Note: the PDK is modified. The flow below ran on ASAP7 with modified .lib files, in which the cells' delays, pin capacitances and power were randomly rescaled. The results are therefore not those of the original ASAP7. The other PDK files (.lef, .gds, wire RC) are unchanged.

$ cat src/rtl/mul_issue_if.sv
// Request/response and multiplier-core signal bundle for mul_issue_ctrl.
// The slave side is the controller; the master side is execute, the core and downstream.
interface mul_issue_if #(
  parameter int XLEN  = 64,
  parameter int TAG_W = 4
);
  logic             req_valid_i;
  logic             req_ready_o;
  logic [2:0]       req_op_i;
  logic [XLEN-1:0]  req_rs1_i;
  logic [XLEN-1:0]  req_rs2_i;
  logic [TAG_W-1:0] req_tag_i;
  logic             flush_i;
  logic             mul_datavaild_o;
  logic [XLEN-1:0]  multiplicand_o;
  logic [XLEN-1:0]  multiplier_o;
  logic             mul_ready_o;
  logic             mul_mulvalid_i;
  logic [XLEN-1:0]  result_hi_i;
  logic [XLEN-1:0]  result_lo_i;
  logic             rsp_valid_o;
  logic             rsp_ready_i;
  logic [XLEN-1:0]  rsp_data_o;
  logic [TAG_W-1:0] rsp_tag_o;
  logic             rsp_err_o;

  modport slave (
    input  req_valid_i, req_op_i, req_rs1_i, req_rs2_i, req_tag_i, flush_i,
           mul_mulvalid_i, result_hi_i, result_lo_i, rsp_ready_i,
    output req_ready_o, mul_datavaild_o, multiplicand_o, multiplier_o, mul_ready_o,
           rsp_valid_o, rsp_data_o, rsp_tag_o, rsp_err_o
  );

  modport master (
    output req_valid_i, req_op_i, req_rs1_i, req_rs2_i, req_tag_i, flush_i,
           mul_mulvalid_i, result_hi_i, result_lo_i, rsp_ready_i,
    input  req_ready_o, mul_datavaild_o, multiplicand_o, multiplier_o, mul_ready_o,
           rsp_valid_o, rsp_data_o, rsp_tag_o, rsp_err_o
  );
endinterface

$ cat src/rtl/mul_issue_ctrl.sv
// Issue/retire controller in front of the pipelined 64x64 signed Booth multiplier core.
// Corrects high halves for the unsigned forms, sign-extends MULW, returns tagged results.
module mul_issue_ctrl #(
  parameter int XLEN    = 64,
  parameter int TAG_W   = 4,
  parameter int TIMEOUT = 16
) (
  input logic        clk,
  input logic        rst,
  mul_issue_if.slave bus
);
  // state | meaning
  // IDLE  | ready for a request; absorbs stale core results
  // ISSUE | operands presented to the core for one cycle
  // WAIT  | waiting for the core product, bounded by TIMEOUT
  // FIX   | high-half correction / word sign-extension
  // RESP  | response held until downstream accepts or flush
  // DRAIN | flushed request; consume the orphaned core result
  typedef enum logic [2:0] {IDLE, ISSUE, WAIT, FIX, RESP, DRAIN} state_t;

  localparam int CNT_W = $clog2(TIMEOUT);
  localparam logic [CNT_W-1:0] CNT_LAST = CNT_W'(TIMEOUT - 1);

  localparam logic [2:0] OP_MUL    = 3'd0;
  localparam logic [2:0] OP_MULH   = 3'd1;
  localparam logic [2:0] OP_MULHSU = 3'd2;
  localparam logic [2:0] OP_MULHU  = 3'd3;
  localparam logic [2:0] OP_MULW   = 3'd4;

  state_t           state_q, state_d;
  logic [CNT_W-1:0] cnt_q;
  logic [XLEN-1:0]  a_q, b_q, hi_q, lo_q, data_q, fix_data;
  logic [2:0]       op_q;
  logic [TAG_W-1:0] tag_q;
  logic             err_q;
  logic             mul_ready, cnt_clr, cnt_inc, timeout, req_legal;

  assign timeout   = (cnt_q == CNT_LAST);
  assign req_legal = (bus.req_op_i <= OP_MULW);

  always_ff @(posedge clk) begin
    if (rst) state_q <= IDLE;
    else     state_q <= state_d;
  end

  always_comb begin
    state_d   = state_q;
    mul_ready = 1'b0;
    cnt_clr   = 1'b0;
    cnt_inc   = 1'b0;
    case (state_q)
      IDLE: begin
        mul_ready = bus.mul_mulvalid_i;
        if (bus.req_valid_i) state_d = req_legal ? ISSUE : RESP;
      end
      ISSUE: begin
        cnt_clr = 1'b1;
        state_d = bus.flush_i ? DRAIN : WAIT;
      end
      WAIT: begin
        if (bus.mul_mulvalid_i) begin
          mul_ready = 1'b1;
          state_d   = bus.flush_i ? IDLE : FIX;
        end else if (bus.flush_i) begin
          cnt_clr = 1'b1;
          state_d = DRAIN;
        end else if (timeout) begin
          state_d = RESP;
        end else begin
          cnt_inc = 1'b1;
        end
      end
      FIX:  state_d = bus.flush_i ? IDLE : RESP;
      RESP: if (bus.flush_i || bus.rsp_ready_i) state_d = IDLE;
      DRAIN: begin
        if (bus.mul_mulvalid_i) begin
          mul_ready = 1'b1;
          state_d   = IDLE;
        end else if (timeout) begin
          state_d = IDLE;
        end else begin
          cnt_inc = 1'b1;
        end
      end
      default: state_d = IDLE;
    endcase
  end

  // The core only produces a signed product; unsigned forms add back the sign-bit terms.
  always_comb begin
    fix_data = '0;
    case (op_q)
      OP_MUL:    fix_data = lo_q;
      OP_MULH:   fix_data = hi_q;
      OP_MULHSU: fix_data = hi_q + (b_q[XLEN-1] ? a_q : '0);
      OP_MULHU:  fix_data = hi_q + (a_q[XLEN-1] ? b_q : '0) + (b_q[XLEN-1] ? a_q : '0);
      OP_MULW:   fix_data = {{(XLEN-32){lo_q[31]}}, lo_q[31:0]};
      default:   fix_data = '0;
    endcase
  end

  always_ff @(posedge clk) begin
    if (rst) begin
      cnt_q  <= '0;
      a_q    <= '0;
      b_q    <= '0;
      hi_q   <= '0;
      lo_q   <= '0;
      op_q   <= '0;
      tag_q  <= '0;
      data_q <= '0;
      err_q  <= 1'b0;
    end else begin
      if (cnt_clr)      cnt_q <= '0;
      else if (cnt_inc) cnt_q <= cnt_q + CNT_W'(1);
      case (state_q)
        IDLE: if (bus.req_valid_i) begin
          a_q    <= bus.req_rs1_i;
          b_q    <= bus.req_rs2_i;
          op_q   <= bus.req_op_i;
          tag_q  <= bus.req_tag_i;
          data_q <= '0;
          err_q  <= !req_legal;
        end
        WAIT: begin
          if (bus.mul_mulvalid_i) begin
            hi_q <= bus.result_hi_i;
            lo_q <= bus.result_lo_i;
          end else if (!bus.flush_i && timeout) begin
            data_q <= '0;
            err_q  <= 1'b1;
          end
        end
        FIX: begin
          data_q <= fix_data;
          err_q  <= 1'b0;
        end
        default: ;
      endcase
    end
  end

  assign bus.req_ready_o     = (state_q == IDLE);
  assign bus.mul_datavaild_o = (state_q == ISSUE);
  assign bus.multiplicand_o  = a_q;
  assign bus.multiplier_o    = b_q;
  assign bus.mul_ready_o     = mul_ready;
  assign bus.rsp_valid_o     = (state_q == RESP);
  assign bus.rsp_data_o      = data_q;
  assign bus.rsp_tag_o       = tag_q;
  assign bus.rsp_err_o       = err_q;
endmodule

$ cat src/flat_wrapper.sv
// flat-port wrapper written by rule: the top's interface ports become plain ports
module mul_issue_ctrl_flat 
#(
  parameter int XLEN    = 64,
  parameter int TAG_W   = 4,
  parameter int TIMEOUT = 16
)
  (clk, rst, bus_req_valid_i, bus_req_op_i, bus_req_rs1_i, bus_req_rs2_i, bus_req_tag_i, bus_flush_i, bus_mul_mulvalid_i, bus_result_hi_i, bus_result_lo_i, bus_rsp_ready_i, bus_req_ready_o, bus_mul_datavaild_o, bus_multiplicand_o, bus_multiplier_o, bus_mul_ready_o, bus_rsp_valid_o, bus_rsp_data_o, bus_rsp_tag_o, bus_rsp_err_o);
  mul_issue_if #(.XLEN(XLEN), .TAG_W(TAG_W)) bus_i ();
  input logic clk;
  input logic rst;
  input wire logic [$bits(bus_i.req_valid_i)-1:0] bus_req_valid_i;
  input wire logic [$bits(bus_i.req_op_i)-1:0] bus_req_op_i;
  input wire logic [$bits(bus_i.req_rs1_i)-1:0] bus_req_rs1_i;
  input wire logic [$bits(bus_i.req_rs2_i)-1:0] bus_req_rs2_i;
  input wire logic [$bits(bus_i.req_tag_i)-1:0] bus_req_tag_i;
  input wire logic [$bits(bus_i.flush_i)-1:0] bus_flush_i;
  input wire logic [$bits(bus_i.mul_mulvalid_i)-1:0] bus_mul_mulvalid_i;
  input wire logic [$bits(bus_i.result_hi_i)-1:0] bus_result_hi_i;
  input wire logic [$bits(bus_i.result_lo_i)-1:0] bus_result_lo_i;
  input wire logic [$bits(bus_i.rsp_ready_i)-1:0] bus_rsp_ready_i;
  output wire logic [$bits(bus_i.req_ready_o)-1:0] bus_req_ready_o;
  output wire logic [$bits(bus_i.mul_datavaild_o)-1:0] bus_mul_datavaild_o;
  output wire logic [$bits(bus_i.multiplicand_o)-1:0] bus_multiplicand_o;
  output wire logic [$bits(bus_i.multiplier_o)-1:0] bus_multiplier_o;
  output wire logic [$bits(bus_i.mul_ready_o)-1:0] bus_mul_ready_o;
  output wire logic [$bits(bus_i.rsp_valid_o)-1:0] bus_rsp_valid_o;
  output wire logic [$bits(bus_i.rsp_data_o)-1:0] bus_rsp_data_o;
  output wire logic [$bits(bus_i.rsp_tag_o)-1:0] bus_rsp_tag_o;
  output wire logic [$bits(bus_i.rsp_err_o)-1:0] bus_rsp_err_o;
  assign bus_i.req_valid_i = bus_req_valid_i;
  assign bus_i.req_op_i = bus_req_op_i;
  assign bus_i.req_rs1_i = bus_req_rs1_i;
  assign bus_i.req_rs2_i = bus_req_rs2_i;
  assign bus_i.req_tag_i = bus_req_tag_i;
  assign bus_i.flush_i = bus_flush_i;
  assign bus_i.mul_mulvalid_i = bus_mul_mulvalid_i;
  assign bus_i.result_hi_i = bus_result_hi_i;
  assign bus_i.result_lo_i = bus_result_lo_i;
  assign bus_i.rsp_ready_i = bus_rsp_ready_i;
  assign bus_req_ready_o = bus_i.req_ready_o;
  assign bus_mul_datavaild_o = bus_i.mul_datavaild_o;
  assign bus_multiplicand_o = bus_i.multiplicand_o;
  assign bus_multiplier_o = bus_i.multiplier_o;
  assign bus_mul_ready_o = bus_i.mul_ready_o;
  assign bus_rsp_valid_o = bus_i.rsp_valid_o;
  assign bus_rsp_data_o = bus_i.rsp_data_o;
  assign bus_rsp_tag_o = bus_i.rsp_tag_o;
  assign bus_rsp_err_o = bus_i.rsp_err_o;
  mul_issue_ctrl #(.XLEN(XLEN), .TAG_W(TAG_W), .TIMEOUT(TIMEOUT)) u_core (.clk(clk), .rst(rst), .bus(bus_i));
endmodule
$ cat config.mk
export PLATFORM = asap7
export DESIGN_NAME = mul_issue_ctrl_flat
export DESIGN_NICKNAME = d
export VERILOG_FILES = /design/src/rtl/mul_issue_if.sv /design/src/rtl/mul_issue_ctrl.sv /design/src/flat_wrapper.sv
export SDC_FILE = /design/constraint.sdc
export NUM_CORES = 1
export LEC_CHECK = 0
export BUFFER_PORTS_ARGS = -buffer_cell BUFx2_ASAP7_75t_R
export CORE_ASPECT_RATIO = 0.6
export CORE_MARGIN = 1
export CORE_UTILIZATION = 40
export CORNER = TC
export DETAILED_ROUTE_END_ITERATION = 10
export GPL_TIMING_DRIVEN = 0
export PLACE_DENSITY = 0.73
export SLEW_MARGIN = 20
export SYNTH_ARGS = -nofsm -noshare
export SYNTH_HDL_FRONTEND = slang
export SYNTH_SLANG_ARGS = --single-unit
export TC_NLDM_LIB_FILES = /design/modified/asap7sc7p5t_AO_RVT_TT_nldm_211120.lib /design/modified/asap7sc7p5t_INVBUF_RVT_TT_nldm_220122.lib /design/modified/asap7sc7p5t_OA_RVT_TT_nldm_211120.lib /design/modified/asap7sc7p5t_SIMPLE_RVT_TT_nldm_211120.lib /design/modified/asap7sc7p5t_SEQ_RVT_TT_nldm_220123.lib
$ cat constraint.sdc
# times in ps, capacitances in fF
create_clock -name clk -period 420 [get_ports clk]
set_input_delay 63 -clock clk [delete_from_list [all_inputs] [get_ports clk]]
set_output_delay 63 -clock clk [all_outputs]
set_load 1 [all_outputs]
$ cat asap7_excerpts/config.mk
# From asap7/config.mk (excerpt)
# A value set with ?= is a default, which the design's own settings replace.
export DONT_USE_CELLS          = *x1p*_ASAP7* *xp*_ASAP7*
export DONT_USE_CELLS          += SDF* ICG*
export PLACE_DENSITY ?= 0.60
export MIN_ROUTING_LAYER       ?= M2
export MIN_CLK_ROUTING_LAYER   ?= M4
export MAX_ROUTING_LAYER       ?= M7
$ cat asap7_excerpts/tech.lef
# From asap7/lef/asap7_tech_1x_201209.lef (excerpt)
LAYER M2
  TYPE ROUTING ;
  DIRECTION HORIZONTAL ;
  WIDTH 0.018 ;
  PITCH 0.045 0.036 ;
END M2
LAYER M3
  TYPE ROUTING ;
  DIRECTION VERTICAL ;
  PITCH 0.036 ;
  WIDTH 0.018 ;
END M3
LAYER M4
  TYPE ROUTING ;
  DIRECTION HORIZONTAL ;
  PITCH 0.048 ;
  WIDTH 0.024 ;
END M4
LAYER M5
  TYPE ROUTING ;
  DIRECTION VERTICAL ;
  PITCH 0.048 ;
  WIDTH 0.024 ;
END M5
LAYER M6
  TYPE ROUTING ;
  DIRECTION HORIZONTAL ;
  PITCH 0.064 ;
  WIDTH 0.032 ;
END M6
LAYER M7
  TYPE ROUTING ;
  DIRECTION VERTICAL ;
  PITCH 0.064 ;
  WIDTH 0.032 ;
  TYPE ROUTING ;
  DIRECTION VERTICAL ;
END M7
# From asap7/lef/asap7sc7p5t_28_R_1x_220121a.lef (excerpt)
SITE asap7sc7p5t
  CLASS CORE ;
  SIZE 0.054 BY 0.270 ;
END asap7sc7p5t
$ cat asap7_excerpts/setRC.tcl
# From asap7/setRC.tcl (excerpt)
# kohm/um and fF/um, for estimates until the routed wires are extracted.
set_layer_rc -layer M2 -resistance 4.62311E-02 -capacitance 1.84542E-01
set_layer_rc -layer M3 -resistance 3.63251E-02 -capacitance 1.53955E-01
set_layer_rc -layer M4 -resistance 2.03083E-02 -capacitance 1.89434E-01
set_layer_rc -layer M5 -resistance 1.93005E-02 -capacitance 1.71593E-01
set_layer_rc -layer M6 -resistance 1.18619E-02 -capacitance 1.76146E-01
set_layer_rc -layer M7 -resistance 1.25311E-02 -capacitance 1.47030E-01
set_wire_rc -signal -resistance 3.23151E-02 -capacitance 1.73323E-01
set_wire_rc -clock -resistance 5.13971E-02 -capacitance 1.44549E-01
$ cat asap7_excerpts/modified/cells.lib
/* Modified .lib (not the original ASAP7 values) */
/* An excerpt, not the whole library; the values are the modified ones that the flow read. It holds,
   for a selection of cell families, the type with the most total area after synthesis of run 1.
   Some cells of the worst setup path after synthesis of run 1 are included. Some of that path's
   arcs have their delay table, with only the index points near the path's slews and loads. Where
   several tables fit an arc's edges, the slowest sets its delay; tables that set no delay on this
   path are left out. The other tables are samples, cut to their first index points. Units and
   nominal conditions, the same in each file, are given once. Other cells, attributes and tables are
   omitted. */
/* /design/modified/asap7sc7p5t_AO_RVT_TT_nldm_211120.lib (modified) */
library (asap7sc7p5t_AO_RVT_TT_nldm_211120) {
  delay_model : table_lookup;
  capacitive_load_unit (1,ff);
  leakage_power_unit : "1pW";
  time_unit : "1ps";
  voltage_unit : "1V";
  nom_voltage : 0.7;
  lu_table_template (delay_template_7x7_x1) {
    variable_1 : input_net_transition;
    variable_2 : total_output_net_capacitance;
  }
  cell (AO21x1_ASAP7_75t_R) {
    area : 0.08748;
    leakage_power () {
      value : 57.0265;
    }
    pin (Y) {
      direction : output;
      function : "(A1 * A2) + (B)";
      max_capacitance : 46.08;
    }
    pin (A1) {
      direction : input;
      capacitance : 0.539344;
      rise_capacitance : 0.539344;
      fall_capacitance : 0.531055;
    }
    pin (A2) {
      direction : input;
      capacitance : 0.552919;
      rise_capacitance : 0.552919;
      fall_capacitance : 0.552522;
    }
    pin (B) {
      direction : input;
      capacitance : 0.553615;
      rise_capacitance : 0.547575;
      fall_capacitance : 0.553615;
    }
  }
  cell (AOI221x1_ASAP7_75t_R) {
    area : 0.20412;
    pin (Y) {
      direction : output;
      function : "(!A1 * !B1 * !C) + (!A1 * !B2 * !C) + (!A2 * !B1 * !C) + (!A2 * !B2 * !C)";
      max_capacitance : 46.08;
      timing () {
        related_pin : "B2";
        timing_sense : negative_unate;
        timing_type : combinational;
        when : "(A1 * !A2 * B1 * !C)";
        cell_rise (delay_template_7x7_x1) {
          index_1 ("5, 10, 20");
          index_2 ("1.44, 2.88");
          values ( \
            "9.56372, 14.0746", \
            "10.3145, 14.8325", \
            "11.7309, 16.2396" \
          );
        }
      }
    }
    pin (A1) {
      direction : input;
      capacitance : 0.855809;
      rise_capacitance : 0.839603;
      fall_capacitance : 0.855809;
    }
    pin (A2) {
      direction : input;
      capacitance : 0.810398;
      rise_capacitance : 0.801983;
      fall_capacitance : 0.810398;
    }
    pin (B1) {
      direction : input;
      capacitance : 0.855501;
      rise_capacitance : 0.843432;
      fall_capacitance : 0.855501;
    }
    pin (B2) {
      direction : input;
      capacitance : 0.815872;
      rise_capacitance : 0.809853;
      fall_capacitance : 0.815872;
    }
    pin (C) {
      direction : input;
      capacitance : 0.843176;
      rise_capacitance : 0.843176;
      fall_capacitance : 0.842462;
    }
  }
}
/* /design/modified/asap7sc7p5t_INVBUF_RVT_TT_nldm_220122.lib (modified) */
library (asap7sc7p5t_INVBUF_RVT_TT_nldm_211120) {
  lu_table_template (delay_template_7x7_x1) {
    variable_1 : input_net_transition;
    variable_2 : total_output_net_capacitance;
  }
  power_lut_template (power_template_7x7_x1) {
    variable_1 : input_transition_time;
    variable_2 : total_output_net_capacitance;
  }
  cell (BUFx2_ASAP7_75t_R) {
    area : 0.0729;
    leakage_power () {
      value : 80.4913;
    }
    pin (Y) {
      direction : output;
      function : "A";
      max_capacitance : 92.16;
      timing () {
        related_pin : "A";
        timing_sense : positive_unate;
        timing_type : combinational;
        cell_fall (delay_template_7x7_x1) {
          index_1 ("5, 10, 20");
          index_2 ("1.44, 2.88, 5.76, 11.52");
          values ( \
            "9.78857, 11.4044, 14.1937, 19.3231", \
            "10.6818, 12.3091, 15.0987, 20.2284", \
            "12.6322, 14.2141, 16.9682, 22.152" \
          );
        }
      }
      internal_power () {
        related_pin : "A";
        rise_power (power_template_7x7_x1) {
          index_1 ("5, 10, 20");
          index_2 ("1.44, 2.88");
          values ( \
            "0.312827, 0.327787", \
            "0.306266, 0.319984", \
            "0.29261, 0.301367" \
          );
        }
      }
    }
    pin (A) {
      direction : input;
      capacitance : 0.416738;
      rise_capacitance : 0.416738;
      fall_capacitance : 0.416699;
    }
  }
  cell (INVx1_ASAP7_75t_R) {
    area : 0.04374;
    leakage_power () {
      value : 43.485;
    }
    pin (Y) {
      direction : output;
      function : "!A";
      max_capacitance : 46.08;
      timing () {
        related_pin : "A";
        timing_sense : negative_unate;
        timing_type : combinational;
        cell_rise (delay_template_7x7_x1) {
          index_1 ("5, 10, 20");
          index_2 ("0.72, 1.44, 2.88");
          values ( \
            "5.18036, 7.38094, 11.6816", \
            "6.52452, 8.71193, 12.9847", \
            "8.6949, 11.4514, 15.8735" \
          );
        }
      }
    }
    pin (A) {
      direction : input;
      capacitance : 0.607529;
      rise_capacitance : 0.607529;
      fall_capacitance : 0.607254;
    }
  }
}
/* /design/modified/asap7sc7p5t_OA_RVT_TT_nldm_211120.lib (modified) */
library (asap7sc7p5t_OA_RVT_TT_nldm_211120) {
  lu_table_template (delay_template_7x7_x1) {
    variable_1 : input_net_transition;
    variable_2 : total_output_net_capacitance;
  }
  power_lut_template (power_template_7x7_x1) {
    variable_1 : input_transition_time;
    variable_2 : total_output_net_capacitance;
  }
  cell (OA211x2_ASAP7_75t_R) {
    area : 0.11664;
    leakage_power () {
      value : 164.784;
    }
    pin (Y) {
      direction : output;
      function : "(A1 * B * C) + (A2 * B * C)";
      max_capacitance : 92.16;
      internal_power () {
        related_pin : "C";
        when : "(!A1 * A2 * B)";
        rise_power (power_template_7x7_x1) {
          index_1 ("5, 10, 20");
          index_2 ("1.44, 2.88, 5.76");
          values ( \
            "0.180626, 0.18656, 0.19414", \
            "0.178735, 0.184801, 0.192902", \
            "0.177387, 0.182989, 0.190603" \
          );
        }
      }
    }
    pin (A1) {
      direction : input;
      capacitance : 0.458806;
      rise_capacitance : 0.454136;
      fall_capacitance : 0.458806;
    }
    pin (A2) {
      direction : input;
      capacitance : 0.485894;
      rise_capacitance : 0.485652;
      fall_capacitance : 0.485894;
    }
    pin (B) {
      direction : input;
      capacitance : 0.370183;
      rise_capacitance : 0.370183;
      fall_capacitance : 0.364296;
    }
    pin (C) {
      direction : input;
      capacitance : 0.380187;
      rise_capacitance : 0.380187;
      fall_capacitance : 0.372105;
    }
  }
  cell (OA31x2_ASAP7_75t_R) {
    area : 0.2187;
    pin (Y) {
      direction : output;
      function : "(A1 * B1) + (A2 * B1) + (A3 * B1)";
      max_capacitance : 92.16;
      timing () {
        related_pin : "A1";
        timing_sense : positive_unate;
        timing_type : combinational;
        cell_rise (delay_template_7x7_x1) {
          index_1 ("20, 40, 80");
          index_2 ("1.44, 2.88, 5.76, 11.52");
          values ( \
            "19.9709, 22.4579, 26.6472, 34.1531", \
            "24.0213, 26.4978, 30.6477, 38.1237", \
            "30.2925, 32.8088, 37.0592, 44.6356" \
          );
        }
      }
    }
    pin (A1) {
      direction : input;
      capacitance : 0.828851;
      rise_capacitance : 0.813629;
      fall_capacitance : 0.828851;
    }
    pin (A2) {
      direction : input;
      capacitance : 0.833138;
      rise_capacitance : 0.819441;
      fall_capacitance : 0.833138;
    }
    pin (A3) {
      direction : input;
      capacitance : 0.999822;
      rise_capacitance : 0.999822;
      fall_capacitance : 0.99844;
    }
    pin (B1) {
      direction : input;
      capacitance : 0.471692;
      rise_capacitance : 0.471692;
      fall_capacitance : 0.464406;
    }
  }
}
/* /design/modified/asap7sc7p5t_SIMPLE_RVT_TT_nldm_211120.lib (modified) */
library (asap7sc7p5t_SIMPLE_RVT_TT_nldm_211120) {
  lu_table_template (delay_template_7x7_x1) {
    variable_1 : input_net_transition;
    variable_2 : total_output_net_capacitance;
  }
  cell (AND2x2_ASAP7_75t_R) {
    area : 0.08748;
    leakage_power () {
      value : 140.799;
    }
    pin (Y) {
      direction : output;
      function : "(A * B)";
      max_capacitance : 92.16;
      timing () {
        related_pin : "A";
        timing_sense : positive_unate;
        timing_type : combinational;
        cell_rise (delay_template_7x7_x1) {
          index_1 ("5, 10");
          index_2 ("1.44, 2.88, 5.76");
          values ( \
            "10.2032, 12.0847, 15.3536", \
            "10.8392, 12.715, 15.9965" \
          );
        }
      }
    }
    pin (A) {
      direction : input;
      capacitance : 0.357661;
      rise_capacitance : 0.357661;
      fall_capacitance : 0.347876;
    }
    pin (B) {
      direction : input;
      capacitance : 0.389478;
      rise_capacitance : 0.389258;
      fall_capacitance : 0.389478;
    }
  }
  cell (MAJx2_ASAP7_75t_R) {
    area : 0.13122;
    leakage_power () {
      value : 143.548;
    }
    pin (Y) {
      direction : output;
      function : "(A * B) + (A * C) + (B * C)";
      max_capacitance : 92.16;
      timing () {
        related_pin : "C";
        timing_sense : positive_unate;
        timing_type : combinational;
        when : "(!A * B)";
        cell_fall (delay_template_7x7_x1) {
          index_1 ("5, 10, 20, 40");
          index_2 ("1.44, 2.88");
          values ( \
            "22.4952, 25.4428", \
            "23.8437, 26.795", \
            "26.2331, 29.185", \
            "30.5621, 33.5047" \
          );
        }
      }
    }
    pin (A) {
      direction : input;
      capacitance : 0.490047;
      rise_capacitance : 0.489748;
      fall_capacitance : 0.490047;
    }
    pin (B) {
      direction : input;
      capacitance : 0.924722;
      rise_capacitance : 0.917391;
      fall_capacitance : 0.924722;
    }
    pin (C) {
      direction : input;
      capacitance : 0.786388;
      rise_capacitance : 0.786388;
      fall_capacitance : 0.785706;
    }
  }
  cell (NAND2x1_ASAP7_75t_R) {
    area : 0.08748;
    leakage_power () {
      value : 72.076;
    }
    pin (Y) {
      direction : output;
      function : "(!A) + (!B)";
      max_capacitance : 46.08;
      timing () {
        related_pin : "A";
        timing_sense : negative_unate;
        timing_type : combinational;
        cell_rise (delay_template_7x7_x1) {
          index_1 ("5, 10, 20");
          index_2 ("0.72, 1.44, 2.88");
          values ( \
            "8.82053, 11.3401, 16.2544", \
            "10.2786, 12.8809, 17.7788", \
            "13.3881, 15.9413, 20.8999" \
          );
        }
      }
    }
    pin (A) {
      direction : input;
      capacitance : 0.683226;
      rise_capacitance : 0.683226;
      fall_capacitance : 0.65824;
    }
    pin (B) {
      direction : input;
      capacitance : 0.683328;
      rise_capacitance : 0.682302;
      fall_capacitance : 0.683328;
    }
  }
  cell (NOR2x1_ASAP7_75t_R) {
    area : 0.08748;
    leakage_power () {
      value : 50.8789;
    }
    pin (Y) {
      direction : output;
      function : "(!A * !B)";
      max_capacitance : 46.08;
      timing () {
        related_pin : "A";
        timing_sense : negative_unate;
        timing_type : combinational;
        cell_rise (delay_template_7x7_x1) {
          index_1 ("5, 10");
          index_2 ("0.72, 1.44, 2.88");
          values ( \
            "5.22283, 6.80169, 9.91205", \
            "6.06898, 7.66029, 10.7868" \
          );
        }
      }
    }
    pin (A) {
      direction : input;
      capacitance : 0.730993;
      rise_capacitance : 0.703532;
      fall_capacitance : 0.730993;
    }
    pin (B) {
      direction : input;
      capacitance : 0.742541;
      rise_capacitance : 0.742541;
      fall_capacitance : 0.740738;
    }
  }
  cell (OR2x2_ASAP7_75t_R) {
    area : 0.08748;
    leakage_power () {
      value : 126.156;
    }
    pin (Y) {
      direction : output;
      function : "(A) + (B)";
      max_capacitance : 92.16;
      timing () {
        related_pin : "A";
        timing_sense : positive_unate;
        timing_type : combinational;
        cell_fall (delay_template_7x7_x1) {
          index_1 ("10, 20, 40");
          index_2 ("1.44, 2.88");
          values ( \
            "14.3066, 16.2922", \
            "15.8163, 17.8031", \
            "18.5118, 20.5154" \
          );
        }
      }
    }
    pin (A) {
      direction : input;
      capacitance : 0.521919;
      rise_capacitance : 0.510322;
      fall_capacitance : 0.521919;
    }
    pin (B) {
      direction : input;
      capacitance : 0.536387;
      rise_capacitance : 0.536387;
      fall_capacitance : 0.535146;
    }
  }
  cell (XNOR2x2_ASAP7_75t_R) {
    area : 0.16038;
    leakage_power () {
      value : 111.172;
    }
    pin (Y) {
      direction : output;
      function : "(A * B) + (!A * !B)";
      max_capacitance : 92.16;
      timing () {
        related_pin : "B";
        timing_sense : negative_unate;
        timing_type : combinational;
        when : "!A";
        cell_fall (delay_template_7x7_x1) {
          index_1 ("5, 10");
          index_2 ("1.44, 2.88, 5.76");
          values ( \
            "23.8906, 26.4487, 30.6076", \
            "24.9292, 27.4635, 31.6261" \
          );
        }
      }
    }
    pin (A) {
      direction : input;
      capacitance : 0.748944;
      rise_capacitance : 0.745663;
      fall_capacitance : 0.748944;
    }
    pin (B) {
      direction : input;
      capacitance : 0.724068;
      rise_capacitance : 0.724068;
      fall_capacitance : 0.643543;
    }
  }
}
/* /design/modified/asap7sc7p5t_SEQ_RVT_TT_nldm_220123.lib (modified) */
library (asap7sc7p5t_SEQ_RVT_TT_nldm_220123) {
  lu_table_template (delay_template_7x7) {
    variable_1 : input_net_transition;
    variable_2 : total_output_net_capacitance;
  }
  power_lut_template (passive_power_template_7x1) {
    variable_1 : input_transition_time;
  }
  cell (DFFHQNx1_ASAP7_75t_R) {
    area : 0.2916;
    leakage_power () {
      value : 236.629;
    }
    pin (QN) {
      direction : output;
      function : "IQN";
      max_capacitance : 46.08;
      timing () {
        related_pin : "CLK";
        timing_sense : non_unate;
        timing_type : rising_edge;
        cell_fall (delay_template_7x7) {
          index_1 ("5, 10, 20");
          index_2 ("0.72, 1.44, 2.88");
          values ( \
            "30.8696, 34.4278, 40.0825", \
            "32.052, 35.6092, 41.2645", \
            "34.2766, 37.8348, 43.4889" \
          );
        }
      }
    }
    pin (CLK) {
      direction : input;
      capacitance : 0.398778;
      rise_capacitance : 0.398552;
      fall_capacitance : 0.398778;
      internal_power () {
        when : "(!D * !QN)";
        fall_power (passive_power_template_7x1) {
          index_1 ("5, 10");
          values ( \
            "0.929616, 0.924056" \
          );
        }
      }
    }
    pin (D) {
      direction : input;
      capacitance : 0.46941;
      rise_capacitance : 0.46941;
      fall_capacitance : 0.466793;
    }
    ff (IQN,IQNN) {
      clocked_on : "CLK";
      next_state : "!D";
    }
  }
}
(results with the modified .lib)
== Cells and area after synthesis of run 1, for the excerpt's cell types ==
{| class="wikitable"
|+ Instances and area
! cell !! count !! area (um2)
|-
| DFFHQNx1 || 335 || 97.686
|-
| BUFx2 || 554 || 40.387
|-
| OA211x2 || 318 || 37.092
|-
| XNOR2x2 || 190 || 30.472
|-
| AO21x1 || 305 || 26.681
|-
| OR2x2 || 204 || 17.846
|-
| INVx1 || 401 || 17.540
|-
| NAND2x1 || 187 || 16.359
|-
| MAJx2 || 117 || 15.353
|-
| AND2x2 || 125 || 10.935
|-
| NOR2x1 || 123 || 10.760
|-
| OA31x2 || 8 || 1.750
|-
| AOI221x1 || 7 || 1.429
|-
| types not in the excerpt (37) || 1120 || 136.177
|-
| all cells || 3994 || 460.466
|}

== Worst setup path after synthesis of run 1, arc by arc ==
OpenSTA, ideal clock, no wires.

* Path type: register to register
* Clock arrival at the launching flip-flop: 0.0 ps

{| class="wikitable"
|+ Arc by arc
! cell !! pins !! edges !! input transition (ps) !! fanout !! load (fF) !! arc delay (ps) !! output arrival (ps)
|-
| DFFHQNx1 || CLK->QN || rise->fall || 0.0 || 1 || 0.94 || 30.8 || 30.8
|-
| BUFx6f || A->Y || fall->fall || 14.0 || 10 || 7.02 || 11.8 || 42.5
|-
| BUFx12f || A->Y || fall->fall || 6.7 || 10 || 8.89 || 9.6 || 52.2
|-
| BUFx6f || A->Y || fall->fall || 5.6 || 10 || 5.33 || 9.5 || 61.7
|-
| BUFx3 || A->Y || fall->fall || 5.7 || 10 || 5.85 || 12.2 || 73.9
|-
| BUFx2 || A->Y || fall->fall || 9.4 || 10 || 5.65 || 14.9 || 88.7
|-
| BUFx2 || A->Y || fall->fall || 12.3 || 10 || 5.49 || 15.3 || 104.0
|-
| BUFx2 || A->Y || fall->fall || 12.1 || 10 || 6.03 || 15.7 || 119.8
|-
| BUFx2 || A->Y || fall->fall || 13.0 || 10 || 5.91 || 15.8 || 135.5
|-
| BUFx2 || A->Y || fall->fall || 12.8 || 10 || 6.37 || 16.2 || 151.7
|-
| OR2x2 || A->Y || fall->fall || 13.6 || 2 || 1.83 || 15.4 || 167.1
|-
| FAx1 || CI->SN || fall->fall || 7.3 || 4 || 2.43 || 57.8 || 224.9
|-
| [2 not listed] || -- || -- || -- || -- || -- || -- || --
|-
| MAJx2 || C->Y || fall->fall || 26.7 || 1 || 0.79 || 26.3 || 291.3
|-
| MAJx2 || C->Y || fall->fall || 8.9 || 2 || 1.09 || 22.8 || 314.1
|-
| AO32x1 || A3->Y || fall->fall || 9.4 || 3 || 2.29 || 20.5 || 334.6
|-
| AOI221x1 || B2->Y || fall->rise || 11.9 || 4 || 2.59 || 14.2 || 348.8
|-
| OA31x2 || A1->Y || rise->rise || 23.3 || 4 || 3.05 || 23.4 || 372.1
|-
| OA21x2 || A1->Y || rise->rise || 12.7 || 2 || 1.26 || 14.3 || 386.4
|-
| OA21x2 || A1->Y || rise->rise || 7.1 || 4 || 2.80 || 15.6 || 402.0
|-
| OA21x2 || A1->Y || rise->rise || 11.1 || 1 || 0.72 || 13.1 || 415.1
|-
| XNOR2x2 || B->Y || rise->fall || 5.7 || 1 || 0.50 || 22.4 || 437.4
|-
| AO221x1 || B1->Y || fall->fall || 6.2 || 1 || 0.38 || 13.8 || 451.2
|-
| AO32x1 || B2->Y || fall->fall || 5.4 || 1 || 0.42 || 14.7 || 466.0
|-
| BUFx2 || A->Y || fall->fall || 5.4 || 1 || 0.47 || 8.8 || 474.7
|}

* Arrival: 474.7 ps
* Required time: 417.0 ps
* Path slack: -57.7 ps

(results with the modified .lib)
==> results.yml, run 1 <==
floorplan:
  total_number_of_placement_rows: 97
  design.die.area_sq_um: 1300
  start_util_pct: 40.2
  boundaryPins: 470
  coreArea_sq_um: 1150
  dieWidth_um: 45.8
  die_y_um: 28.3
clock_tree:
  max-clock-path-buffers: 3
  cts_sinks: 335
  clkLatencyLatePin_ps: 44
  cts-htree-levels: 1
  cts-root-buf: "BUFx16f_ASAP7_75t_R"
  cts_buffer_count: 23
  cts_tree: "done"
  clkTransAtPathRegs_ps: 9
cells_and_area:
  antenna_cells_inserted: 0
  finalInstanceArea_sq_um: 524
  nets: 4909
  area_growth_syn_to_layout_pct: 13.8
  final_core_utilization_pct: 45.7
  area_of_the_multi_input_gates_sq_um: 300
  fill_cells: 5901
  final_layout_size_suffix_gt1_share_pct: 55.4
  layout.area.seq_sq_um: 97.7
grt:
  global_route.usage.m4_pct: 11.4
  global_route.usage.m3_pct: 26.3
  gr-usage-m2_pct: 36.8
  first_global_vias: 35100
  pin_count_of_the_biggest_net_entering_global_routing: 23
  busiest_layer: "M2"
  grt_first_pass_wirelength_um: 24000
  overflow: 0
  overall_fraction_of_global_route_tracks_in_use_pct: 15.8
synthesis:
  synth_seq_area_share_pct: 21.2
  synth_comb_area_leader: "compound AO/OA/AOI/OAI gates"
  synth-adder-area-share_pct: 6.22
  synthArstFlopShare_pct: 0
  synth.yosys.warnings: 1
  yosys_most_used_dff: "DFFHQNx1_ASAP7_75t_R"
  synth_xor_area_share_pct: 9.61
  synth_simple_gate_area_share_pct: 20.2
  synth-compound-area-share_pct: 29.0
  yosysTopAreaCellShare_pct: 21.2
  syn_avg_cell_area_sq_um: 0.115
  post_synth_main_area_contributors: "DFFHQNx1_ASAP7_75t_R, BUFx2_ASAP7_75t_R, OA211x2_ASAP7_75t_R"
  netlist_area_sq_um: 460
  synth.distinct_cells: 50
  ys_seq_elements: 335
  synth_area_leader_cell: "DFFHQNx1_ASAP7_75t_R"
  postSynthCellCount: 3994
  postSynthNetCount: 4328
routing:
  initialDrtViolationCount: 1204
  route.detailed.drc: 0
  routed_wire_length_per_instance_um: 3.68
  drt_wl_total_um: 17800
  vias: 42500
  drtPass1Iterations: 5
  via_per_inst: 8.79
  ant_nets: 0
critical_path:
  end_kind: "flip-flop"
  critical_path.reg2reg.endpoint: "u_core.bus.rsp_data_o[45]"
  path_class: "flip-flop to flip-flop"
  reg2reg_slack_ps: 2
  sort_of_element_at_the_start_of_the_critical_path: "flip-flop"
  timing.critical_path.required_ps: 451
  critical_path_arrival_ps: 449
  r2r_worst_path_depth: 23
  timing.rr.start: "u_core.bus.multiplier_o[63]"
  path_max_fanout: 5
timing:
  fmaxAchievable_mhz: 2390
  final_hold_viol_count: 0
  worst_slew_pin_slew_ps: 172
  timing.final.crit_period_ps: 418
  worst_slew_margin_rel_pct: 46.3
  slew_violations: 0
  finalClockSkew_ps: 7.17
  final-setup-viol-count: 0
  final_min_period_over_clock_period_pct: 99.5
place:
  routabilityCongestion: 0.713
  placement.io_buffers: 467
  post-dp-hpwl_um: 14400
  placedInstanceArea_sq_um: 503
power_and_ir_drop:
  total_leakage_power_nw: 437
  irDropWorstVdd_v: 0.00537
  power-per-cell-area_nw_per_um2: 13300
hold_path:
  hold_end: "u_core.bus.rsp_data_o[30]"
  holdCritStartpoint: "u_core.bus.rsp_data_o[30]"
  holdCritPathClass: "flip-flop to flip-flop"
  hold_depth: 1
run:
  timing.max_cap.violations: 0
outcome:
  status: "completed"
-- kinds of logic (layout without fill, tap and decap cells) --
kind of cell / count (synthesis) / count (layout)
AO/OA/AOI/OAI: 1172 / 1172
XOR/XNOR: 274 / 274
adder cells (fa/ha/maj): 182 / 182
buffers and inverters: 1010 / 1606
flip-flops: 335 / 335
AND/OR/NAND/NOR: 1021 / 1021
-- cell usage in the layout, fill, tap and decap left out, types with 36 or more instances in the layout --
master and n:
AO21x1_ASAP7_75t_R 304, DFFHQNx1_ASAP7_75t_R 335, MAJx2_ASAP7_75t_R 117, OR3x1_ASAP7_75t_R 158, AND3x1_ASAP7_75t_R 80, BUFx2_ASAP7_75t_R 1008
BUFx3_ASAP7_75t_R 123, OR4x1_ASAP7_75t_R 67, XNOR2x2_ASAP7_75t_R 190, NOR2x1_ASAP7_75t_R 120, FAx1_ASAP7_75t_R 65, XOR2x2_ASAP7_75t_R 64
OR2x2_ASAP7_75t_R 203, OA211x2_ASAP7_75t_R 318, AND2x2_ASAP7_75t_R 125, OA21x2_ASAP7_75t_R 215, AOI21x1_ASAP7_75t_R 55, OAI21x1_ASAP7_75t_R 62
NAND2x1_ASAP7_75t_R 186, AO221x1_ASAP7_75t_R 36, INVx1_ASAP7_75t_R 401
-- report_power, final --
group / leakage, nW / internal [mW] / total (mW) / switching, mW
clock: 11.9 / 1.13 / 1.49 / 0.356
sequential: 76.6 / 2.02 / 2.14 / 0.117
combinational: 349 / 1.85 / 3.33 / 1.49
total: 437 / 5.00 / 6.96 / 1.96
-- layout make-up --
type                            count  area share [%]
Multi-Input combinational cell   2649            57.2
Sequential cell                   335            18.6
Buffer                            589            8.63
Timing Repair Buffer              565            8.18
Inverter                          412            3.47
Clock buffer                       30            2.18
Tap cell                          243            1.35
Clock inverter                     10           0.337
-- state kept, by name (all words and copies together) (netlist names), 4 cells and up --
signal / cells
u_core.lo_q: 64
u_core.cnt_q: 4
u_core.bus.rsp_tag_o: 4
u_core.bus.rsp_data_o: 64
u_core.hi_q: 64
u_core.bus.multiplier_o: 64
u_core.bus.multiplicand_o: 64
-- what timing repair did --
action | CTS | global route
cloned | 1 | 0
endpoints found under the setup margin | 53 | 24
hold endpoints to repair | 0 | 0
pin swaps | 46 | 24
setup buffers | 77 | 21
resized for setup | 9 | 9
hold buffers | 0 | 0
-- worst max-delay path: stages, from the launching register on --
cell and delay (ps):
DFFHQNx1_ASAP7_75t_R 33, BUFx6f_ASAP7_75t_R 11, BUFx12f_ASAP7_75t_R 9, BUFx12f_ASAP7_75t_R 12, BUFx12f_ASAP7_75t_R 9, BUFx12f_ASAP7_75t_R 8
OR2x6_ASAP7_75t_R 15, FAx1_ASAP7_75t_R 36, BUFx3_ASAP7_75t_R 13, NAND2x2_ASAP7_75t_R 9, FAx1_ASAP7_75t_R 20, MAJx2_ASAP7_75t_R 27
MAJx2_ASAP7_75t_R 23, AO32x1_ASAP7_75t_R 22, AOI221x1_ASAP7_75t_R 15, OA31x2_ASAP7_75t_R 23, BUFx3_ASAP7_75t_R 11, OAI21x1_ASAP7_75t_R 6
AO21x2_ASAP7_75t_R 15, AND3x1_ASAP7_75t_R 8, OR3x1_ASAP7_75t_R 18, XNOR2x2_ASAP7_75t_R 18, OA211x2_ASAP7_75t_R 21, OAI22x1_ASAP7_75t_R 8
-- layer usage --
metal  vias to the layer above  share of wire, %  routed length, um
M7                           -                 0                  0
M6                           0              0.48                 85
M5                          36               4.2                752
M4                         617                22               3870
M3                        4691                39               6970
M2                       22600                34               6130
M1                       14500                 -                  -
-- cell usage after synthesis (32+ instances only) --
library cell and number:
OA21x2_ASAP7_75t_R 215, OR3x1_ASAP7_75t_R 158, MAJx2_ASAP7_75t_R 117, BUFx2_ASAP7_75t_R 554
NOR2x1_ASAP7_75t_R 123, OA211x2_ASAP7_75t_R 318, NAND2x1_ASAP7_75t_R 187, XNOR2x2_ASAP7_75t_R 190
DFFHQNx1_ASAP7_75t_R 335, INVx1_ASAP7_75t_R 401, OR2x2_ASAP7_75t_R 204, FAx1_ASAP7_75t_R 65
XOR2x2_ASAP7_75t_R 64, AO221x1_ASAP7_75t_R 36, AOI21x1_ASAP7_75t_R 55, AO21x1_ASAP7_75t_R 305
AND3x1_ASAP7_75t_R 80, AND2x2_ASAP7_75t_R 125, OR4x1_ASAP7_75t_R 67, OAI21x1_ASAP7_75t_R 62
OA22x2_ASAP7_75t_R 32
-- stage by stage --
stage | setup WS, ps | hold slack [ps] | setup TNS [ps] | power [mW] | instances
floorplan | -14.3 | 31.9 | -62.4 | 4.53 | 3994
global placement | -101 | 33.0 | -2912 | 5.30 | 4704
detailed placement | -104 | 33.5 | -2998 | 5.32 | 4704
CTS | -1.96 | 29.5 | -1.96 | 6.89 | 4815
global route | -3.06 | 31.1 | -7.46 | 7.07 | 4833
finish | 1.92 | 33.7 | 0 | 6.96 | 4833
-- how the worst max path moves through the flow --
stage	startpoint	to	slack [ps]	cells after the start
finish	u_core.bus.multiplier_o[63]	u_core.bus.rsp_data_o[45]	2	23
global route	u_core.bus.multiplier_o[63]	u_core.bus.rsp_data_o[61]	-3	24
CTS	u_core.bus.multiplier_o[63]	u_core.bus.rsp_data_o[53]	-2	24
detailed placement	u_core.bus.multiplier_o[63]	u_core.bus.rsp_data_o[51]	-104	26
global placement	u_core.bus.multiplier_o[63]	u_core.bus.rsp_data_o[53]	-101	25
floorplan	u_core.bus.multiplier_o[63]	u_core.bus.rsp_data_o[53]	-14	25
No activity file was read; power rests on OpenSTA's default activity.
==> run 2: changes to the inputs <==
Settings changed: CORE_UTILIZATION 40 to 54, PLACE_DENSITY 0.73 to 0.9, TNS_END_PERCENT set to 1.
(results with the modified .lib)
==> results.yml, run 2 (synthesis gave the netlist of run 1 again) <==
outcome:
  status: "finished, violations left"
  failing_checks: "negative setup slack"
floorplan:
  design.die.area_sq_um: 977
  coreArea_sq_um: 843
  dieWidth_um: 39.7
  total_number_of_placement_rows: 83
  boundaryPins: 470
  die_y_um: 24.6
  start_util_pct: 54.6
critical_path:
  critical_path.n_buffers_inverters: 8
  sort_of_element_at_the_start_of_the_critical_path: "flip-flop"
  end_kind: "flip-flop"
  timing.critical_path.required_ps: 464
  r2r_worst_path_depth: 22
  critical-path-slowest-cell: "FAx1_ASAP7_75t_R"
  critical_path_arrival_ps: 465
  path_class: "flip-flop to flip-flop"
  timing.critical_path.max_delay_family: "compound AO/OA/AOI/OAI gates"
  path_max_fanout: 10
  crit_cells: 22
  cpPeakStageDelay_ps: 47
  crit_path_cell_trace: "BUFx6f > BUFx3 > BUFx6f > BUFx4f > BUFx4f > OR2x2 > INVx1 > FAx1 > BUFx2 > OA21x2 > OA31x2 > OA22x2 > OA211x2 > AND4x1 > BUFx3 > OA33x2 > OA211x2 > NOR2x1 > OA21x2 > XNOR2x2 > NAND2x1 > AOI211x1"
timing:
  timing.final.crit_period_ps: 422
  timing.final.ws_setup_ps: -1.81
  grt_setup_unrepaired: "false"
  final_hold_viol_count: 0
  final_min_period_over_clock_period_pct: 100
  worst_slew_margin_rel_pct: 60.4
  finalClockSkew_ps: 6.72
  final-setup-viol-count: 1
  worst_slew_pin_slew_ps: 127
  whs_ps: 25.7
  slew_violations: 0
  fmaxAchievable_mhz: 2370
grt:
  grt_first_pass_wirelength_um: 22500
  first_global_vias: 35600
  pin_count_of_the_biggest_net_entering_global_routing: 29
  overflow: 0
  overall_fraction_of_global_route_tracks_in_use_pct: 19.1
routing:
  vias: 42800
  routed_wire_length_per_instance_um: 3.47
  ant_nets: 0
  drtPass1Iterations: 5
  route.detailed.drc: 0
  drt_wl_total_um: 16600
  initialDrtViolationCount: 1267
  via_per_inst: 8.94
power_and_ir_drop:
  report.power.total_mw: 6.48
  irDropWorstVdd_v: 0.0106
  total_leakage_power_nw: 432
  power-per-cell-area_nw_per_um2: 12500
cells_and_area:
  final_layout_size_suffix_gt1_share_pct: 55.2
  antenna_cells_inserted: 0
  most_common_cell_after_layout_fill_and_taps_aside: "BUFx2_ASAP7_75t_R"
  final_cell_mix: "BUFx2_ASAP7_75t_R, INVx1_ASAP7_75t_R, DFFHQNx1_ASAP7_75t_R, OA211x2_ASAP7_75t_R, AO21x1_ASAP7_75t_R"
  finalInstanceArea_sq_um: 518
  area_growth_syn_to_layout_pct: 12.4
  nets: 4900
clock_tree:
  max-clock-path-buffers: 3
  clkTransAtPathRegs_ps: 9
  clkLatencyLatePin_ps: 50
  cts_sinks: 335
  cts_tree: "done"
  cts-htree-levels: 1
  cts-root-buf: "BUFx8_ASAP7_75t_R"
  ctsHoldBuffers: 0
  cts_buffer_count: 21
run:
  timing.max_cap.violations: 0
place:
  placedInstanceArea_sq_um: 502
  routabilityCongestion: 0.722
  placement.io_buffers: 467
  dp_worst_setup_slack_ps: -92.0
  post-dp-hpwl_um: 13300
hold_path:
  hold_depth: 2
  holdCritPathClass: "input port to flip-flop"
## run 2: cell types whose count changed in the layout (fill, tap and decap cells not counted), moves of 6 or more
cell                 delta
BUFx2_ASAP7_75t_R       +6
BUFx3_ASAP7_75t_R      -14
BUFx24_ASAP7_75t_R     -21
BUFx16f_ASAP7_75t_R    +15
## run 2: final timing paths
check                                            startpoint                   endpoint  slack (ps)
worst min register to register    u_core.bus.rsp_data_o[31]  u_core.bus.rsp_data_o[31]          34
worst min-delay path                                    rst  u_core.bus.rsp_data_o[63]          26
worst max register to register  u_core.bus.multiplier_o[63]  u_core.bus.rsp_data_o[63]          -2
worst max-delay path            u_core.bus.multiplier_o[63]  u_core.bus.rsp_data_o[63]          -2
## run 2: area by class of cell
type	instances	area [sq um]
Timing Repair Buffer	553	41.8
Sequential cell	335	97.7
Multi-Input combinational cell	2649	300
Clock inverter	11	1.28
Inverter	412	18.2
Tap cell	208	6.07
Clock buffer	27	7.55
Fill cell	4307	326
Buffer	594	45.5
## run 2: routing by layer
layer | up-vias | track usage, % | routed length (um) | share of wire, %
M1 | 14500 | - | - | -
M2 | 22000 | 42.8 | 4910 | 30
M3 | 5394 | 32.7 | 6670 | 40
M4 | 856 | 14.6 | 4190 | 25
M5 | 98 | 4.88 | 770 | 4.6
M6 | 0 | 0.107 | 95 | 0.57
M7 | - | 0 | 0 | 0
## run 2: per-stage QoR
step | instances | setup TNS (ps) | util [%]
final | 4789 | -1.81 | 61.4
after CTS | 4759 | 0 | 61.1
after detailed placement | 4669 | -2481 | 59.5
after global routing | 4789 | 0 | 61.4
after global placement | 4669 | -2197 | 59.5
after floorplan | 3994 | -63.8 | -
## run 2: power breakdown
part,internal (mW),switching (mW)
Sequential,2.02,0.109
Combinational,1.83,1.48
Clock,0.705,0.331
Total,4.56,1.92
## run 2: what timing repair did
item                                    4_1_cts  5_1_grt
gates resized for setup                       2        6
pin swaps                                    31       15
endpoints found under the hold margin         0        0
setup buffers                                55       28
cloned                                        0        3
endpoints found under the setup margin       53       31
==> run 3: changes to the inputs <==
Settings changed: CORE_UTILIZATION 54 to 50, PLACE_DENSITY 0.9 to 0.85.
(results with the modified .lib)
==> results.yml, run 3 (synthesis gave the netlist of run 1 again) <==
outcome:
  status: "completed"
power_and_ir_drop:
  p_switching_mw: 1.94
  seq_power_share_pct: 32.7
  combPwrFrac_pct: 50.3
  cellInternalPower_mw: 4.58
  report.power.total_mw: 6.52
  p_clk_share_pct: 17.0
  irDropWorstVdd_v: 0.00517
  sw_frac_of_total_pct: 29.8
  power-per-cell-area_nw_per_um2: 12500
  total_leakage_power_nw: 433
critical_path:
  cpPeakStageDelay_ps: 68
  critical_path.reg2reg.endpoint: "u_core.bus.rsp_data_o[62]"
  end_kind: "flip-flop"
  crit_path_cell_trace: "BUFx3 > BUFx2 > NOR2x1 > FAx1 > XOR2x2 > NAND2x1 > OR2x2 > OR3x1 > AO21x1 > AND3x1 > OA21x2 > OA211x2 > OA21x2 > XNOR2x2 > AO221x1 > AND3x1 > BUFx3"
  sort_of_element_at_the_start_of_the_critical_path: "flip-flop"
  r2r_worst_path_depth: 17
  timing.critical_path.required_ps: 461
  path_class: "flip-flop to flip-flop"
  reg2reg_slack_ps: 7
  critical_path_arrival_ps: 455
  critical-path-slowest-cell: "FAx1_ASAP7_75t_R"
  path_max_fanout: 10
  timing.rr.start: "u_core.bus.multiplicand_o[63]"
clock_tree:
  cts-htree-levels: 1
  cts_sinks: 335
  cts_buffer_count: 22
  cts-root-buf: "BUFx8_ASAP7_75t_R"
  max-clock-path-buffers: 3
  ctsHoldBuffers: 0
  clkTransAtPathRegs_ps: 10
  cts_tree: "done"
  clkLatencyLatePin_ps: 53
timing:
  grt_setup_unrepaired: "true"
  timing.final.crit_period_ps: 413
  slew_violations: 0
  timing.final.ws_setup_ps: 6.88
  worst_slew_margin_rel_pct: 49.4
  final-setup-viol-count: 0
  final_hold_viol_count: 0
  final_min_period_over_clock_period_pct: 98.4
  fmaxAchievable_mhz: 2420
  whs_ps: 23.8
  worst_slew_pin_slew_ps: 162
  finalClockSkew_ps: 6.79
place:
  dp_cells: 4677
  dp_worst_setup_slack_ps: -94.7
  routabilityCongestion: 0.718
  placement.io_buffers: 467
  placedInstanceArea_sq_um: 502
  post-dp-hpwl_um: 13500
routing:
  routed_wire_length_per_instance_um: 3.48
  route.detailed.drc: 0
  m3WireLength_um: 6720
  via_per_inst: 8.79
  detailroute.wirelength.m4_um: 3760
  ant_nets: 0
  drtPass1Iterations: 7
  initialDrtViolationCount: 1223
  drt_wl_total_um: 16700
  wl_m2_um: 5370
  vias: 42200
cells_and_area:
  area_growth_syn_to_layout_pct: 12.8
  antenna_cells_inserted: 0
  post_layout_nonfiller_instances: 4799
  final_cell_mix: "BUFx2_ASAP7_75t_R, INVx1_ASAP7_75t_R, DFFHQNx1_ASAP7_75t_R, OA211x2_ASAP7_75t_R, AO21x1_ASAP7_75t_R"
  finalInstanceArea_sq_um: 519
  final_layout_size_suffix_gt1_share_pct: 55.3
  nets: 4901
  most_common_cell_after_layout_fill_and_taps_aside: "BUFx2_ASAP7_75t_R"
grt:
  overflow: 0
  grt_first_pass_wirelength_um: 22600
  overall_fraction_of_global_route_tracks_in_use_pct: 18.1
  pin_count_of_the_biggest_net_entering_global_routing: 26
  first_global_vias: 35100
hold_path:
  holdCritStartpoint: "rst"
  hold_end: "u_core.bus.rsp_data_o[55]"
  holdCritPathClass: "input port to flip-flop"
  hold_depth: 2
floorplan:
  die_y_um: 25.5
  total_number_of_placement_rows: 86
  boundaryPins: 470
  design.die.area_sq_um: 1050
  coreArea_sq_um: 909
  start_util_pct: 50.7
  dieWidth_um: 41.2
run:
  timing.max_cap.violations: 0
## run 3: changes by cell type in the layout (fill, tap and decap cells not counted), sizes merged
cell,previous run,this run
BUF,1174,1171
INV,421,422
CKINVDC,2,6
## run 3: worst max-delay path by stage
stage / from / endpoint / slack [ps]
global route: u_core.bus.multiplier_o[63] / u_core.bus.rsp_data_o[51] / -0.9
finish: u_core.bus.multiplicand_o[63] / u_core.bus.rsp_data_o[62] / 7
global placement: u_core.bus.multiplier_o[63] / u_core.bus.rsp_data_o[53] / -90
floorplan: u_core.bus.multiplier_o[63] / u_core.bus.rsp_data_o[53] / -15
detailed placement: u_core.bus.multiplier_o[63] / u_core.bus.rsp_data_o[53] / -95
CTS: u_core.bus.multiplier_o[63] / u_core.bus.rsp_data_o[62] / -4
## run 3: critical path: cells and delay by family (launching register included)
kind / cells / cell delay [ps]
and+or+nand+nor: 6 / 82
adders and majority gates: 1 / 68
buffers and inverters: 3 / 54
DFF: 1 / 42
xor gates and xnor gates: 2 / 57
AOI/OAI and AO/OA: 5 / 88
## run 3: timing repair
action                                  in CTS  in global routing
setup buffers                               47                 40
endpoints found under the setup margin      53                 26
pin swaps                                   26                 26
gates resized for setup                      4                 13
cloned                                       1                  1
## run 3: through the flow
stage | setup TNS (ps) | util (%)
6_report | 0 | 57.1
5_1_grt | -0.936 | 57.1
4_1_cts | -3.88 | 56.8
3_5_place_dp | -2471 | 55.2
3_3_place_gp | -2252 | 55.2
2_1_floorplan | -63.8 | -
## run 3: routing by layer
metal / vias to the layer above / global-route usage (%) / part of all wire [%]
M3: 4932 / 31.1 / 40
M7: - / 0 / 0
M2: 22000 / 41.6 / 32
M1: 14500 / - / -
M4: 689 / 12.4 / 23
M6: 0 / 0.526 / 0.62
M5: 61 / 4.40 / 4.5
## run 3: final cells by class
type                       count  area, sq um
buffer                       591         45.1
tap                          216         6.30
clock buffer                  24         7.49
multi-input combinational   2649          300
inverter                     412         18.2
fill                        4825          390
clock inverter                16         2.97
timing repair buffer         556         42.0
sequential                   335         97.7
## run 3: power by group through the flow
stage	clock network, mW	registers, mW	logic [mW]
floorplan	0	2.12	2.41
global placement	0	2.16	3.09
detailed placement	0	2.16	3.12
CTS	1.10	2.13	3.18
global route	1.13	2.13	3.35
finish	1.11	2.13	3.28
